--- config.mk ---
export PLATFORM = ihp-sg13g2
export DESIGN_NAME = riscv_fetch_unit
export DESIGN_NICKNAME = d
export VERILOG_FILES = /design/src/rtl/riscv_fetch_unit.sv
export SDC_FILE = /design/constraint.sdc
export NUM_CORES = 1
export LEC_CHECK = 0
export BUFFER_PORTS_ARGS = -buffer_cell sg13g2_buf_2
export CELL_PAD_IN_SITES_DETAIL_PLACEMENT = 0
export CELL_PAD_IN_SITES_GLOBAL_PLACEMENT = 1
export CORE_ASPECT_RATIO = 1.4
export CORE_MARGIN = 22
export CORE_UTILIZATION = 40
export DETAILED_ROUTE_END_ITERATION = 10
export HOLD_SLACK_MARGIN = 0.1
export PLACE_DENSITY = 0.67
export SLEW_MARGIN = 10
export SYNTH_ARGS = -nofsm -noshare
export SYNTH_HDL_FRONTEND = slang
export SYNTH_SLANG_ARGS = --single-unit
--- constraint.sdc ---
create_clock -name i_clk -period 1.3 [get_ports i_clk]
set_input_delay 0.065 -clock i_clk [delete_from_list [all_inputs] [get_ports i_clk]]
set_output_delay 0.065 -clock i_clk [all_outputs]
set_load 0.03 [all_outputs]
--- src/rtl/riscv_fetch_unit.sv ---
// riscv_fetch_unit
// Decoupled instruction-fetch front end. It owns the PC and issues requests to
// an instruction memory with one cycle of latency. Returned words go into a
// FQ_DEPTH-entry first-word-fall-through queue, and decode drains that queue
// over a valid/ready handshake. Execute-stage redirects take priority over
// everything else.
//
// Optional feature, selected by the macro RISCV_FETCH_BTFN_EN:
//   static backward-taken / forward-not-taken prediction on returned words.
//   JAL and backward B-type branches are enqueued with pred_taken=1, the
//   fall-through request of that cycle is dropped, and the PC jumps to the target.
//   With the macro undefined, fetch is purely sequential and
//   o_fetch_pred_taken is tied to 0.
module riscv_fetch_unit #(
    parameter int unsigned     XLEN     = 32,
    parameter logic [XLEN-1:0] RESET_PC = '0,
    parameter int unsigned     FQ_DEPTH = 4
) (
    input  logic            i_clk,
    input  logic            i_rstn,
    output logic            o_imem_req,
    output logic [XLEN-1:0] o_imem_addr,
    input  logic [XLEN-1:0] i_imem_data,
    output logic            o_fetch_valid,
    input  logic            i_fetch_ready,
    output logic [XLEN-1:0] o_fetch_instr,
    output logic [XLEN-1:0] o_fetch_pc,
    output logic            o_fetch_pred_taken,
    input  logic            i_redirect_en,
    input  logic [XLEN-1:0] i_redirect_pc
);

    localparam int unsigned     PW        = (FQ_DEPTH > 1) ? $clog2(FQ_DEPTH) : 1;
    localparam int unsigned     CNTW      = PW + 1;
    localparam int unsigned     OCCW      = PW + 2;
    localparam logic [XLEN-1:0] PC_STEP   = XLEN'(4);
    localparam logic [XLEN-1:0] WORD_MASK = ~XLEN'(3);

    // PC and outstanding-request state
    logic [XLEN-1:0] r_pc;
    logic [XLEN-1:0] r_pend_pc;
    logic            r_pending;

    // Fetch queue storage and control
    logic [XLEN-1:0] r_fq_instr [FQ_DEPTH];
    logic [XLEN-1:0] r_fq_pc    [FQ_DEPTH];
    logic [PW-1:0]   r_wr_ptr;
    logic [PW-1:0]   r_rd_ptr;
    logic [CNTW-1:0] r_count;

    logic            w_deq;
    logic            w_enq;
    logic            w_req;
    logic [OCCW-1:0] w_occ;
    logic [XLEN-1:0] w_redirect_pc;
    logic            w_pred_taken;
    logic [XLEN-1:0] w_pred_target;

    assign o_fetch_valid = (r_count != '0);
    assign w_deq         = o_fetch_valid & i_fetch_ready;

    // Credit rule: slots already used, plus the word in flight, minus the one
    // leaving this cycle, must leave room before a new request is issued.
    // Because of this rule the queue can never overflow.
    assign w_occ = OCCW'(r_count) + OCCW'(r_pending) - OCCW'(w_deq);

    // Gate the request with the reset input so it stays low while reset is held.
    assign w_req = i_rstn & ~i_redirect_en & (w_occ < OCCW'(FQ_DEPTH));

    // A redirect kills the response that arrives in the same cycle.
    assign w_enq = r_pending & ~i_redirect_en;

    assign w_redirect_pc = i_redirect_pc & WORD_MASK;

    assign o_imem_req    = w_req;
    assign o_imem_addr   = r_pc;
    assign o_fetch_instr = r_fq_instr[r_rd_ptr];
    assign o_fetch_pc    = r_fq_pc[r_rd_ptr];

`ifdef RISCV_FETCH_BTFN_EN
    logic [6:0]      w_opcode;
    logic            w_is_jal;
    logic            w_is_bwd_branch;
    logic [XLEN-1:0] w_imm_j;
    logic [XLEN-1:0] w_imm_b;
    logic            r_fq_pred [FQ_DEPTH];

    assign w_opcode        = i_imem_data[6:0];
    assign w_is_jal        = (w_opcode == 7'b1101111);
    assign w_is_bwd_branch = (w_opcode == 7'b1100011) & i_imem_data[31];
    assign w_imm_j = {{(XLEN-20){i_imem_data[31]}}, i_imem_data[19:12], i_imem_data[20],
                      i_imem_data[30:21], 1'b0};
    assign w_imm_b = {{(XLEN-12){i_imem_data[31]}}, i_imem_data[7], i_imem_data[30:25],
                      i_imem_data[11:8], 1'b0};

    // Only a response that is really enqueued may steer the PC. A redirect in
    // the same cycle already clears w_enq, so the redirect wins.
    assign w_pred_taken  = w_enq & (w_is_jal | w_is_bwd_branch);
    assign w_pred_target = (r_pend_pc + (w_is_jal ? w_imm_j : w_imm_b)) & WORD_MASK;

    assign o_fetch_pred_taken = o_fetch_valid & r_fq_pred[r_rd_ptr];

    // Store the prediction flag next to each queued word
    always_ff @(posedge i_clk) begin
        if (w_enq) begin
            r_fq_pred[r_wr_ptr] <= w_pred_taken;
        end
    end
`else
    assign w_pred_taken       = 1'b0;
    assign w_pred_target      = '0;
    assign o_fetch_pred_taken = 1'b0;
`endif

    // PC sequencing. Priority order: redirect, then predicted-taken jump,
    // then sequential fetch.
    always_ff @(posedge i_clk or negedge i_rstn) begin
        if (!i_rstn) begin
            r_pc      <= RESET_PC;
            r_pend_pc <= RESET_PC;
            r_pending <= 1'b0;
        end else if (i_redirect_en) begin
            r_pc      <= w_redirect_pc;
            r_pending <= 1'b0;
        end else if (w_pred_taken) begin
            // The fall-through request issued this cycle is dropped here.
            r_pc      <= w_pred_target;
            r_pending <= 1'b0;
        end else begin
            r_pending <= w_req;
            if (w_req) begin
                r_pc      <= r_pc + PC_STEP;
                r_pend_pc <= r_pc;
            end
        end
    end

    // Queue pointers and occupancy; a redirect flushes the queue after any head handshake
    always_ff @(posedge i_clk or negedge i_rstn) begin
        if (!i_rstn) begin
            r_wr_ptr <= '0;
            r_rd_ptr <= '0;
            r_count  <= '0;
        end else if (i_redirect_en) begin
            r_wr_ptr <= '0;
            r_rd_ptr <= '0;
            r_count  <= '0;
        end else begin
            if (w_enq) begin
                r_wr_ptr <= r_wr_ptr + PW'(1);
            end
            if (w_deq) begin
                r_rd_ptr <= r_rd_ptr + PW'(1);
            end
            r_count <= r_count + CNTW'(w_enq) - CNTW'(w_deq);
        end
    end

    // Queue payload: the instruction word and its fetch address
    always_ff @(posedge i_clk) begin
        if (w_enq) begin
            r_fq_instr[r_wr_ptr] <= i_imem_data;
            r_fq_pc[r_wr_ptr]    <= r_pend_pc;
        end
    end

endmodule
-- Word level (Yosys, flattened, before mapping)
Memories as Yosys holds them, arrays and structs flattened.
Index checks and enable logic that the tools add are counted.
- flip-flop bits (word level): 72
- bits in latches: 0
- memory bits (writable): 256
- ROM bits: 0
- input port bits: 68
- output and inout port bits: 99
- logic and storage cells: 36
- memories: 2
- memories (memory ; words ; width ; rd ports ; clocked after memory_dff ; write ports ; RTL line ; text):
    r_fq_instr ; 4 ; 32 ; 1 ; 0 ; 1 ; 45 ; logic [XLEN-1:0] r_fq_instr [FQ_DEPTH];
    r_fq_pc ; 4 ; 32 ; 1 ; 0 ; 1 ; 46 ; logic [XLEN-1:0] r_fq_pc [FQ_DEPTH];
- add/sub/neg operators: 7
- multiply operators: 0
- divide/modulo/power cells: 0
- order comparisons: 1
- eq/ne operators: 0
- shift operators: 0
- multiplexer cells: 10
- bitwise operators: 5
- reduce and logical (&&, ||, !) cells: 5
- operators by type and width (kind ; count):
    $mux W32 ; 2
    $add A32 B3 Y32 const B ; 1
    $mux W2 ; 4
    $reduce_bool A2 Y1 ; 3
    $add A2 B1 Y2 const B ; 2
    $add A3 B1 Y4 ; 1
    $and A1 B1 Y1 ; 4
    $lt A4 B3 Y1 const B ; 1
    $sub A4 B1 Y4 ; 1
    $add A3 B1 Y3 ; 1
    $mux W1 ; 3
    $mux W3 ; 1
    $reduce_bool A3 Y1 ; 1
    $sub A3 B1 Y3 ; 1
    $reduce_and A2 Y1 ; 1
    $not A1 Y1 ; 1

-- Logic depth before layout (Yosys ltp)
Gate-level depths: netlist of run 1.
- word-level depth: 7
- mapped depth: 8
- depth with buffers taken out: 5

-- Worst setup path before layout of run 1
No wires, ideal clock.
- path kind: register to register
- from: reg r_pc[11], in the netlist o_imem_addr[11]
- to: reg r_pc[21], in the netlist o_imem_addr[21]
- setup time: 0.126 ns
- arrival: 1.187 ns
- data required time: 1.174 ns
- setup slack: -0.013 ns
- stages on the path, launching flop included: 9
- path buffers: 3
- clock period less this slack: 1.313 ns
- cell sequence: dfrbpq_1 > and4_1 > buf_2 > nand4_1 > buf_2 > buf_4 > nor4_1 > xnor2_1 > o21ai_1
- cells in the longest elaborated chain, start to end: 3
- RTL lines (element ; RTL line ; text):
    from (decl) ; 40 ; logic [XLEN-1:0] r_pc;
    from (signal assigned) ; 123 ; r_pc <= w_redirect_pc;
    from (signal assigned) ; 127 ; r_pc <= w_pred_target;
    from (signal assigned) ; 132 ; r_pc <= r_pc + PC_STEP;
    $add A32 B3 Y32 ; 132 ;
    $mux W32 ; 131 ; if (w_req) begin
    $mux W32 ; 122 ; end else if (i_redirect_en) begin
No other way between the ends. The select of a mux whose other input is x is not followed.
A chain may end at the register's enable or synchronous reset.

-- Worst setup path in the final report of run 1
- from: reg r_pc[12], in the netlist o_imem_addr[12]
- to: reg r_pc[17], in the netlist o_imem_addr[17]
The elaborated chain is that of the path after synthesis.

==> metrics.csv, run 1 <==
metric,value,unit
drc,0,
nets,1627,
core_area,0.0642,mm²
netSwitchingPower,5.61,mW
synth_comb_area_leader,multiplexers,
cts_tree,done,
finalHoldViolCount,0,
area_growth,29.6,%
final_common_cell,dfrbpq_1,
diodes,0,
clockPowerShare,28.5,%
synth_compound_area_share,1.46,%
via_count,8792,
status,"finished, final reports clean",
cts-htree-levels,3,
cts_root_buffer,buf_16,
required,1.44,ns
start_util,40.5,%
max_freq,805,MHz
ios,167,
rows,79,
grt_pass1_wl,74.9,mm
p_leak,2160,nW
slew_headroom,90.2,%
cp_slowest_stage_delay,0.21,ns
fin_crit,1.24,ns
crit_family,simple AND/OR/NAND/NOR gates,
worst_slew_pin_slew,0.246,ns
power_density,866,mW/mm²
max_cap_viol_count,0,
syn_inst,954,
arrival,1.38,ns
dr.first_iter.drc_count,301,
netlist_area,0.0260,mm²
setup_viol,0,
synth_top_area_share,59.6,%
die_y,346,µm
tritoncts_num_sinks,316,
synth.mux.area_fraction,28.5,%
startpoint_type,register,
grt_pass1_vias,9913,
grt_usage,7.36,%
drt_wl_total,50.2,mm
clk_path_buf_depth,3,
grt_max_degree,9,
syn_avg_cell_area,27.2,µm²
p_int,23.5,mW
grt_overflow,0,
cts.clk_slew.worst_paths,0.02,ns
ys_types,35,
rsz0062_at_grt,true,
synth_top_area_cell,dfrbpq_1,
clk_latency,0.27,ns
p_sw_share,19.2,%
synthTopCellsByArea,"dfrbpq_1, mux2_1, mux4_1",
tap_cells,0,
synthSimpleGateAreaFrac,5.25,%
viasPerCell,5.64,
finalSetupTns,0,ns
crit_chain,"and4_2, nand4_1, buf_4, buf_2, nor4_2, xnor2_1, o21ai_1",
endpoint_kind,register,
skew,0.00570,ns
antenna_left,0,
critPathMaxFanout,6,
ys_warn_count,1,
worst-setup-path-type,reg -> reg,
drv_fanout,0,
p_seq_share,56.0,%
antenna_found_initial,0,
place_congestion,0.524,
io_buffer_count,159,
fin_util,52.4,%
synth-seq-cells,316,
die_w,259,µm
numCtsBuffers,49,
comb_power_share,15.5,%
slew_violations,0,
seq_area_frac_synth,59.6,%
vdd_drop_max,7630,µV
mostFrequentLayoutCells,"dfrbpq_1, mux2_1, tiehi, buf_2, buf_1",
hp-class,in -> reg,
crit_buf_inv,2,
dr.pass1.iters,4,
wl_per_cell,32.2,µm
dieArea,0.0896,mm²
hpwlAfterDp,38.1,mm
yosys.area_share.xor_xnor,1.73,%
post-route-period-util,95.5,%
slowest_stage,and4_2,
drive_above_1_share,20.3,%
[what timing repair did]
action	4_1_cts	5_1_grt
resized for setup	17	50
pin swaps	4	13
endpoints found under the setup margin	78	207
cloned	0	0
hold endpoints to repair	163	0
setup buffers	7	6
hold buffers	64	0
[layer usage]
metal	vias up	global-route usage, %	routed length, µm
Metal1	4780	-	-
Metal2	3929	18.9	28000
Metal3	83	11.4	21500
Metal4	0	0.0196	678
Metal5	-	0	0
[Yosys cell counts, drive strengths merged]
cell	instances
a22oi	2
or2	2
o21ai	31
nand4	16
xor2	14
nor4	15
and2	7
mux4	62
tiehi	1
a21o	3
buf	79
dfrbpq	316
or4	2
nand2b	5
mux2	278
nand2	39
a21oi	1
a221oi	2
tielo	1
nor2	14
nand3	18
and4	5
nor2b	5
xnor2	17
nor3	4
or3	2
nand3b	1
and3	4
inv	8
[area by class of cell]
cell class                 instances  area [µm²]
timing repair buffer             382        4370
clock buffer                      49        2220
multi-input combinational        549        9690
tie                              253        1840
fill                            3373       30500
inverter                           8        56.2
sequential                       316       15500
clock inverter                     1        10.9
[logic make-up (layout without fill, tap and decap cells)]
family,Yosys count,count (layout)
multiplexers,340,340
flip-flops,316,316
AO/OA/AOI/OAI,39,39
other,2,253
XOR/XNOR,31,31
buffers and inverters,87,440
AND/OR/NAND/NOR,139,139
[worst min-delay path, cell delays in order]
cell	delay (ns)
buf_2	0.10
buf_2	0.13
nand2_1	0.06
o21ai_1	0.04
[final timing paths]
kind,from,end,slack (ns),depth (start not counted)
max,o_imem_addr[12],o_imem_addr[17],0.06,7
min,i_redirect_en,o_imem_addr[2],0.17,4
max reg2reg,o_imem_addr[12],o_imem_addr[17],0.06,7
min reg2reg,r_fq_instr[1][2],r_fq_instr[1][2],0.31,1
max in group asynchronous,i_rstn,o_imem_addr[4],0.49,4
min in group asynchronous,i_rstn,o_imem_addr[18],0.22,2
[per-stage QoR]
stage	hold WS, ns	cell area, µm²	power, mW	cells	setup slack [ns]
5_1_grt	0.152	33700	30.1	1558	-0.0242
4_1_cts	0.123	33300	29.4	1553	-0.00745
6_report	0.171	33700	29.2	1558	0.0580
3_5_place_dp	0.242	29900	20.8	1432	-0.00815
2_1_floorplan	0.162	27800	19.3	1205	0.00290
3_3_place_gp	0.241	29900	20.8	1432	0.0164
[sequential cells by signal, indices dropped and copies added, names as in the netlist]
signal	cells
r_fq_pc	120
r_pend_pc	30
r_count	3
o_imem_addr	30
r_rd_ptr	2
r_wr_ptr	2
r_fq_instr	128
r_pending	1
[power by group through the flow]
stage / clock network [mW] / logic, mW / registers [mW]
floorplan: 0 / 3.03 / 16.2
finish: 8.32 / 4.51 / 16.3
global route: 8.80 / 4.87 / 16.5
CTS: 8.45 / 4.58 / 16.3
detailed placement: 0 / 4.39 / 16.4
global placement: 0 / 4.37 / 16.4
Note: power is estimated with default switching activity, not from simulation.
==> run 2, diff against run 1 <==
--- a/config.mk
+++ b/config.mk
@@ -14,6 +14,7 @@
 export DETAILED_ROUTE_END_ITERATION = 10
 export HOLD_SLACK_MARGIN = 0.1
 export PLACE_DENSITY = 0.67
+export SKIP_CTS_REPAIR_TIMING = 1
 export SLEW_MARGIN = 10
 export SYNTH_ARGS = -nofsm -noshare
 export SYNTH_HDL_FRONTEND = slang
==> constraint.sdc (replaced) <==
create_clock -name i_clk -period 1.4 [get_ports i_clk]
set_input_delay 0.07 -clock i_clk [delete_from_list [all_inputs] [get_ports i_clk]]
set_output_delay 0.07 -clock i_clk [all_outputs]
set_load 0.03 [all_outputs]
==> run 2 against run 1 <==
Compared with the run above:
- the flow now finishes with violations (negative setup slack)
- sequential power decreased by 7%
- clock power decreased by 7.1%
- routed wire length decreased by 1.8%
- worst hold slack got worse by 0.041 ns
- combinational power decreased by 9.5%
- final area decreased by 1.8%
- worst setup slack got worse by 0.10 ns
- first-iteration DRC count increased by 11%
- critical path depth increased by 6
- via count decreased by 0.17%
==> metrics.csv, run 2 (same netlist as run 1, synthesis figures left out) <==
metric,value,unit,change
fin_crit,1.45,ns,+0.204 ns
post-route-period-util,103,%,+7.7 points
dieArea,0.0896,mm²,unchanged
setup_viol,1,,+1
die_y,346,µm,unchanged
rsz0062_at_grt,true,,
nets,1610,,-1.0%
area_growth,27.3,%,
skew,0.00517,ns,-0.000536 ns
slew_headroom,88.8,%,-1.4 points
worst-setup-path-type,reg -> reg,,
via_count,8777,,-0.17%
place_ws,0.0141,ns,+0.0223 ns
hp-class,in -> reg,,
drv_fanout,0,,unchanged
diodes,0,,unchanged
slowest_stage,dfrbpq_2,,
core_area,0.0642,mm²,unchanged
antenna_left,0,,unchanged
dr.pass1.iters,4,,unchanged
antenna_found_initial,0,,unchanged
drc,0,,unchanged
p_leak,2190,nW,+1.3%
fin_util,51.5,%,-0.92 points
startpoint_type,register,,
viasPerCell,5.70,,+0.93%
start_util,40.5,%,unchanged
grt_overflow,0,,unchanged
clk_path_buf_depth,3,,unchanged
power_density,815,mW/mm²,-5.8%
regMostFlops,r_fq_instr,,
cts_root_buffer,buf_16,,
crit_chain,"nor2b_2, a221oi_1, nand2_1, buf_1, buf_1, buf_1, buf_1, buf_1, buf_1, buf_1, buf_2, xor2_1, o21ai_1",,
grt_pass1_wl,72.3,mm,-3.5%
die_w,259,µm,unchanged
final_cells,1541,,-1.1%
drive_above_1_share,18.8,%,-1.5 points
tritoncts_num_sinks,316,,unchanged
cp_slowest_stage_delay,0.20,ns,about the same
power,27.0,mW,-7.5%
reg_top3,"r_fq_instr: 128 flops, r_fq_pc: 120 flops",,
largest_reg_flops,128,,unchanged
reg2reg_depth,13,,+6
place_congestion,0.526,,+0.31%
clk_latency,0.26,ns,about the same
wl_per_cell,32.0,µm,-0.76%
grt_max_degree,9,,unchanged
status,finished with violations,,
final_common_cell,dfrbpq_1,,
max_freq,692,MHz,-14%
worst_slew_pin_slew,0.282,ns,+0.0359 ns
mostFrequentLayoutCells,"dfrbpq_1, mux2_1, tiehi, buf_2, buf_1",,
hpwlAfterDp,37.3,mm,-2.1%
required,1.53,ns,+0.09 ns
endpoint_kind,register,,
critPathMaxFanout,6,,unchanged
setup_slack,-0.0458,ns,-0.104 ns
cts-htree-levels,3,,unchanged
finalSetupTns,-0.0458,ns,-0.0458 ns
rows,79,,unchanged
io_buffer_count,159,,unchanged
grt_pass1_vias,9560,,-3.6%
path_common_cell,buf_1,,
numCtsBuffers,49,,unchanged
dp_cells,1412,,-1.4%
vdd_drop_max,12600,µV,+65%
dr.first_iter.drc_count,333,,+11%
cts.clk_slew.worst_paths,0.02,ns,about the same
ios,167,,unchanged
drt_wl_total,49.3,mm,-1.8%
grt_usage,7.08,%,-0.29 points
max_cap_viol_count,0,,unchanged
arrival,1.58,ns,+0.20 ns
slew_violations,0,,unchanged
finalHoldViolCount,0,,unchanged
violations,negative setup slack,,
cts_tree,done,,
hold_path_depth,4,,unchanged
tap_cells,0,,unchanged
## run 2: cell types whose count changed in the layout (fill, tap and decap cells not counted), moves of 3 or more
cell	previous run	this run
nor2_2	4	1
buf_1	80	77
dfrbpq_1	309	313
buf_2	185	198
nor4_2	13	9
dfrbpq_2	7	3
buf_8	23	9
nor4_1	2	6
buf_16	52	49
buf_4	27	17
nor2_1	10	13
## run 2: where the power goes
part	total [mW]	internal (mW)	switching [mW]
Clock	7.73	5.10	2.63
Sequential	15.2	14.5	0.675
Combinational	4.08	2.20	1.87
Total	27.0	21.8	5.18
## run 2: metrics by stage
step                      hold slack [ns]  area (µm²)
final                               0.130       33100
after global routing                0.108       33100
after CTS                         -0.0731       31800
after detailed placement            0.240       29500
after global placement              0.244       29500
after floorplan                     0.167       27800
## run 2: worst paths after layout
check                          startpoint         endpoint  slack, ns
setup / recovery                r_pending   o_imem_addr[2]      -0.05
hold / removal              i_fetch_ready       r_count[0]       0.13
max in group asynchronous          i_rstn  o_imem_addr[11]       0.63
setup reg to reg                r_pending   o_imem_addr[2]      -0.05
min in group asynchronous          i_rstn       r_count[0]       0.23
hold reg to reg            r_fq_pc[3][27]   r_fq_pc[3][27]       0.31
## run 2: critical path, delay by kind of cell (launching register included)
| kind | cells | cell delay, ns |
|---|---|---|
| buffers and inverters | 8 | 0.57 |
| flip-flops | 1 | 0.20 |
| AND/OR/NAND/NOR | 2 | 0.19 |
| XOR/XNOR | 1 | 0.09 |
| AO/OA/AOI/OAI | 2 | 0.26 |
## run 2: final cells by class
class | instances | area [µm²]
fill | 3372 | 31100
sequential | 316 | 15500
multi-input combinational | 549 | 9630
timing repair buffer | 365 | 3860
clock buffer | 49 | 2220
tie | 253 | 1840
inverter | 8 | 49.0
clock inverter | 1 | 10.9
## run 2: layer usage
layer	vias to the layer above	wire length, µm	global-route usage (%)
Metal5	-	0	0
Metal4	0	274	0
Metal3	58	20800	10.9
Metal2	3989	28300	18.3
Metal1	4730	-	-
==> run 3, diff against run 2 <==
==> constraint.sdc (replaced) <==
create_clock -name i_clk -period 1.7 [get_ports i_clk]
set_input_delay 0.085 -clock i_clk [delete_from_list [all_inputs] [get_ports i_clk]]
set_output_delay 0.085 -clock i_clk [all_outputs]
set_load 0.03 [all_outputs]
==> run 3 against run 2 <==
Compared with the run above:
- clock power fell by 17%
- global-route usage rose by 0.075 points
- count of clock-buffer cells in the layout did not move
- power fell by 18%
- the run now ends clean
- worst hold slack got worse by 0.0077 ns
- highest routed layer unchanged
- via count did not move
- final cell count fell by 1.9%
- critical endpoint is now o_imem_req
==> metrics.csv, run 3 (same netlist as run 1, synthesis figures left out) <==
metric,value,unit,change
startpoint_type,input pin,,
status,"finished, final reports clean",,
metal2Wirelength,27.9,mm,-1.1%
wl_metal3,21.0,mm,+1.0%
n_fill_cell,3434,,+1.8%
cts.clk_slew.worst_paths,0.02,ns,about the same
grt_pass1_wl,72.7,mm,+0.59%
finalSetupTns,0,ns,+0.0458 ns
area_growth,25.7,%,
ios,167,,unchanged
dieArea,0.0896,mm²,unchanged
viasPerCell,5.81,,+2.0%
arrival,1.46,ns,-0.12 ns
hpwlAfterDp,37.0,mm,-0.77%
rows,79,,unchanged
setup_slack,0.159,ns,+0.204 ns
critPathMaxFanout,8,,+2
seqCellArea,0.0155,mm²,about the same
hp-class,in -> reg,,
crit_chain,"dlygate4sd3_1, buf_2, inv_1, a221oi_1, nand2_1, or2_1, inv_1, buf_2",,
max_freq,649,MHz,
crit_buf_inv,5,,-3
place_ws,0.268,ns,+0.254 ns
diodes,0,,unchanged
fin_util,50.8,%,-0.68 points
worst-setup-path-type,in -> out,,
grt_max_degree,9,,unchanged
regMostFlops,r_fq_instr,,
start_util,40.5,%,unchanged
max_cap_viol_count,0,,unchanged
finalHoldViolCount,0,,unchanged
io_buffer_count,159,,unchanged
drt_wl_total,49.3,mm,+0.11%
place_congestion,0.529,,+0.51%
largest_reg_flops,128,,unchanged
nets,1580,,-1.9%
grt_pass1_vias,9439,,-1.3%
fin_crit,1.54,ns,
numCtsBuffers,49,,unchanged
post-route-period-util,90.7,%,
core_area,0.0642,mm²,unchanged
multi_input_area,0.00960,mm²,-0.28%
via_count,8777,,unchanged
slew_headroom,83.6,%,-5.2 points
drc,0,,unchanged
power,22.2,mW,-18%
dr.first_iter.drc_count,298,,-11%
cts_tree,done,,
dp_cells,1395,,-1.2%
setup_viol,0,,-1
die_y,346,µm,unchanged
grt_usage,7.15,%,+0.075 points
p_leak,2200,nW,+0.48%
tritoncts_num_sinks,316,,unchanged
power_density,680,mW/mm²,-17%
mostFrequentLayoutCells,"dfrbpq_1, mux2_1, tiehi, buf_2, buf_1",,
slew_violations,0,,unchanged
antenna_found_initial,0,,unchanged
final_common_cell,dfrbpq_1,,
wl_per_cell,32.7,µm,+2.1%
drive_above_1_share,16.3,%,-2.5 points
clk_path_buf_depth,3,,unchanged
required,1.62,ns,+0.09 ns
slowest_stage,dlygate4sd3_1,,
reg_top3,"r_fq_instr: 128 flops, r_fq_pc: 120 flops",,
endpoint_kind,output port,,
cts_root_buffer,buf_16,,
cp_slowest_stage_delay,0.34,ns,+0.14 ns
grt_overflow,0,,unchanged
die_w,259,µm,unchanged
rsz0062_at_grt,false,,
wl_metal4,422,µm,+54%
vdd_drop_max,6420,µV,-49%
skew,0.00496,ns,-0.000204 ns
final_cells,1511,,-1.9%
dr.pass1.iters,4,,unchanged
tap_cells,0,,unchanged
drv_fanout,0,,unchanged
clk_latency,0.26,ns,about the same
worst_slew_pin_slew,0.412,ns,+0.131 ns
antenna_left,0,,unchanged
crit_family,buffers and inverters,,
cts-htree-levels,3,,unchanged
run 3: cell type report:
class | count | area share, %
clock inverters | 1 | 0.0333
repair buffers | 335 | 10.6
clock buffers | 49 | 6.81
inverters | 8 | 0.133
tie cells | 253 | 5.62
multi-input cells | 549 | 29.4
flip-flops and latches | 316 | 47.4
run 3: stage by stage:
stage	instance area, µm²	hold slack [ns]
floorplan	27800	0.182
global placement	29300	0.252
detailed placement	29300	0.255
CTS	31600	-0.0603
global route	32700	0.115
finish	32700	0.122
run 3: metal layers:
| metal | global-route usage, % | vias to the layer above | share of wire [%] |
|---|---|---|---|
| Metal1 | - | 4672 | - |
| Metal3 | 11.0 | 75 | 42 |
| Metal2 | 18.5 | 4030 | 57 |
| Metal5 | 0 | - | 0 |
| Metal4 | 0 | 0 | 0.86 |
run 3: power breakdown:
group | total, mW | internal (mW) | switching, mW
logic | 3.30 | 1.78 | 1.52
registers | 12.5 | 11.9 | 0.578
clock network | 6.39 | 4.20 | 2.18
run 3: path summary, 6_finish.rpt:
kind / cells after the start / from / to / slack [ns]
max: 8 / i_rstn / o_imem_req / 0.16
min: 4 / i_fetch_ready / r_count[0] / 0.12
max reg2reg: 6 / o_imem_addr[7] / o_imem_addr[13] / 0.22
min reg2reg: 1 / r_fq_instr[0][17] / r_fq_instr[0][17] / 0.31
max in group asynchronous: 6 / i_rstn / r_pend_pc[3] / 0.26
min in group asynchronous: 2 / i_rstn / r_pend_pc[19] / 0.46
run 3: tightest hold or removal path, delay by kind of cell:
family	cells	cell delay (ns)
buf+inv	1	0.08
simple gates	2	0.10
xor+xnor	1	0.09
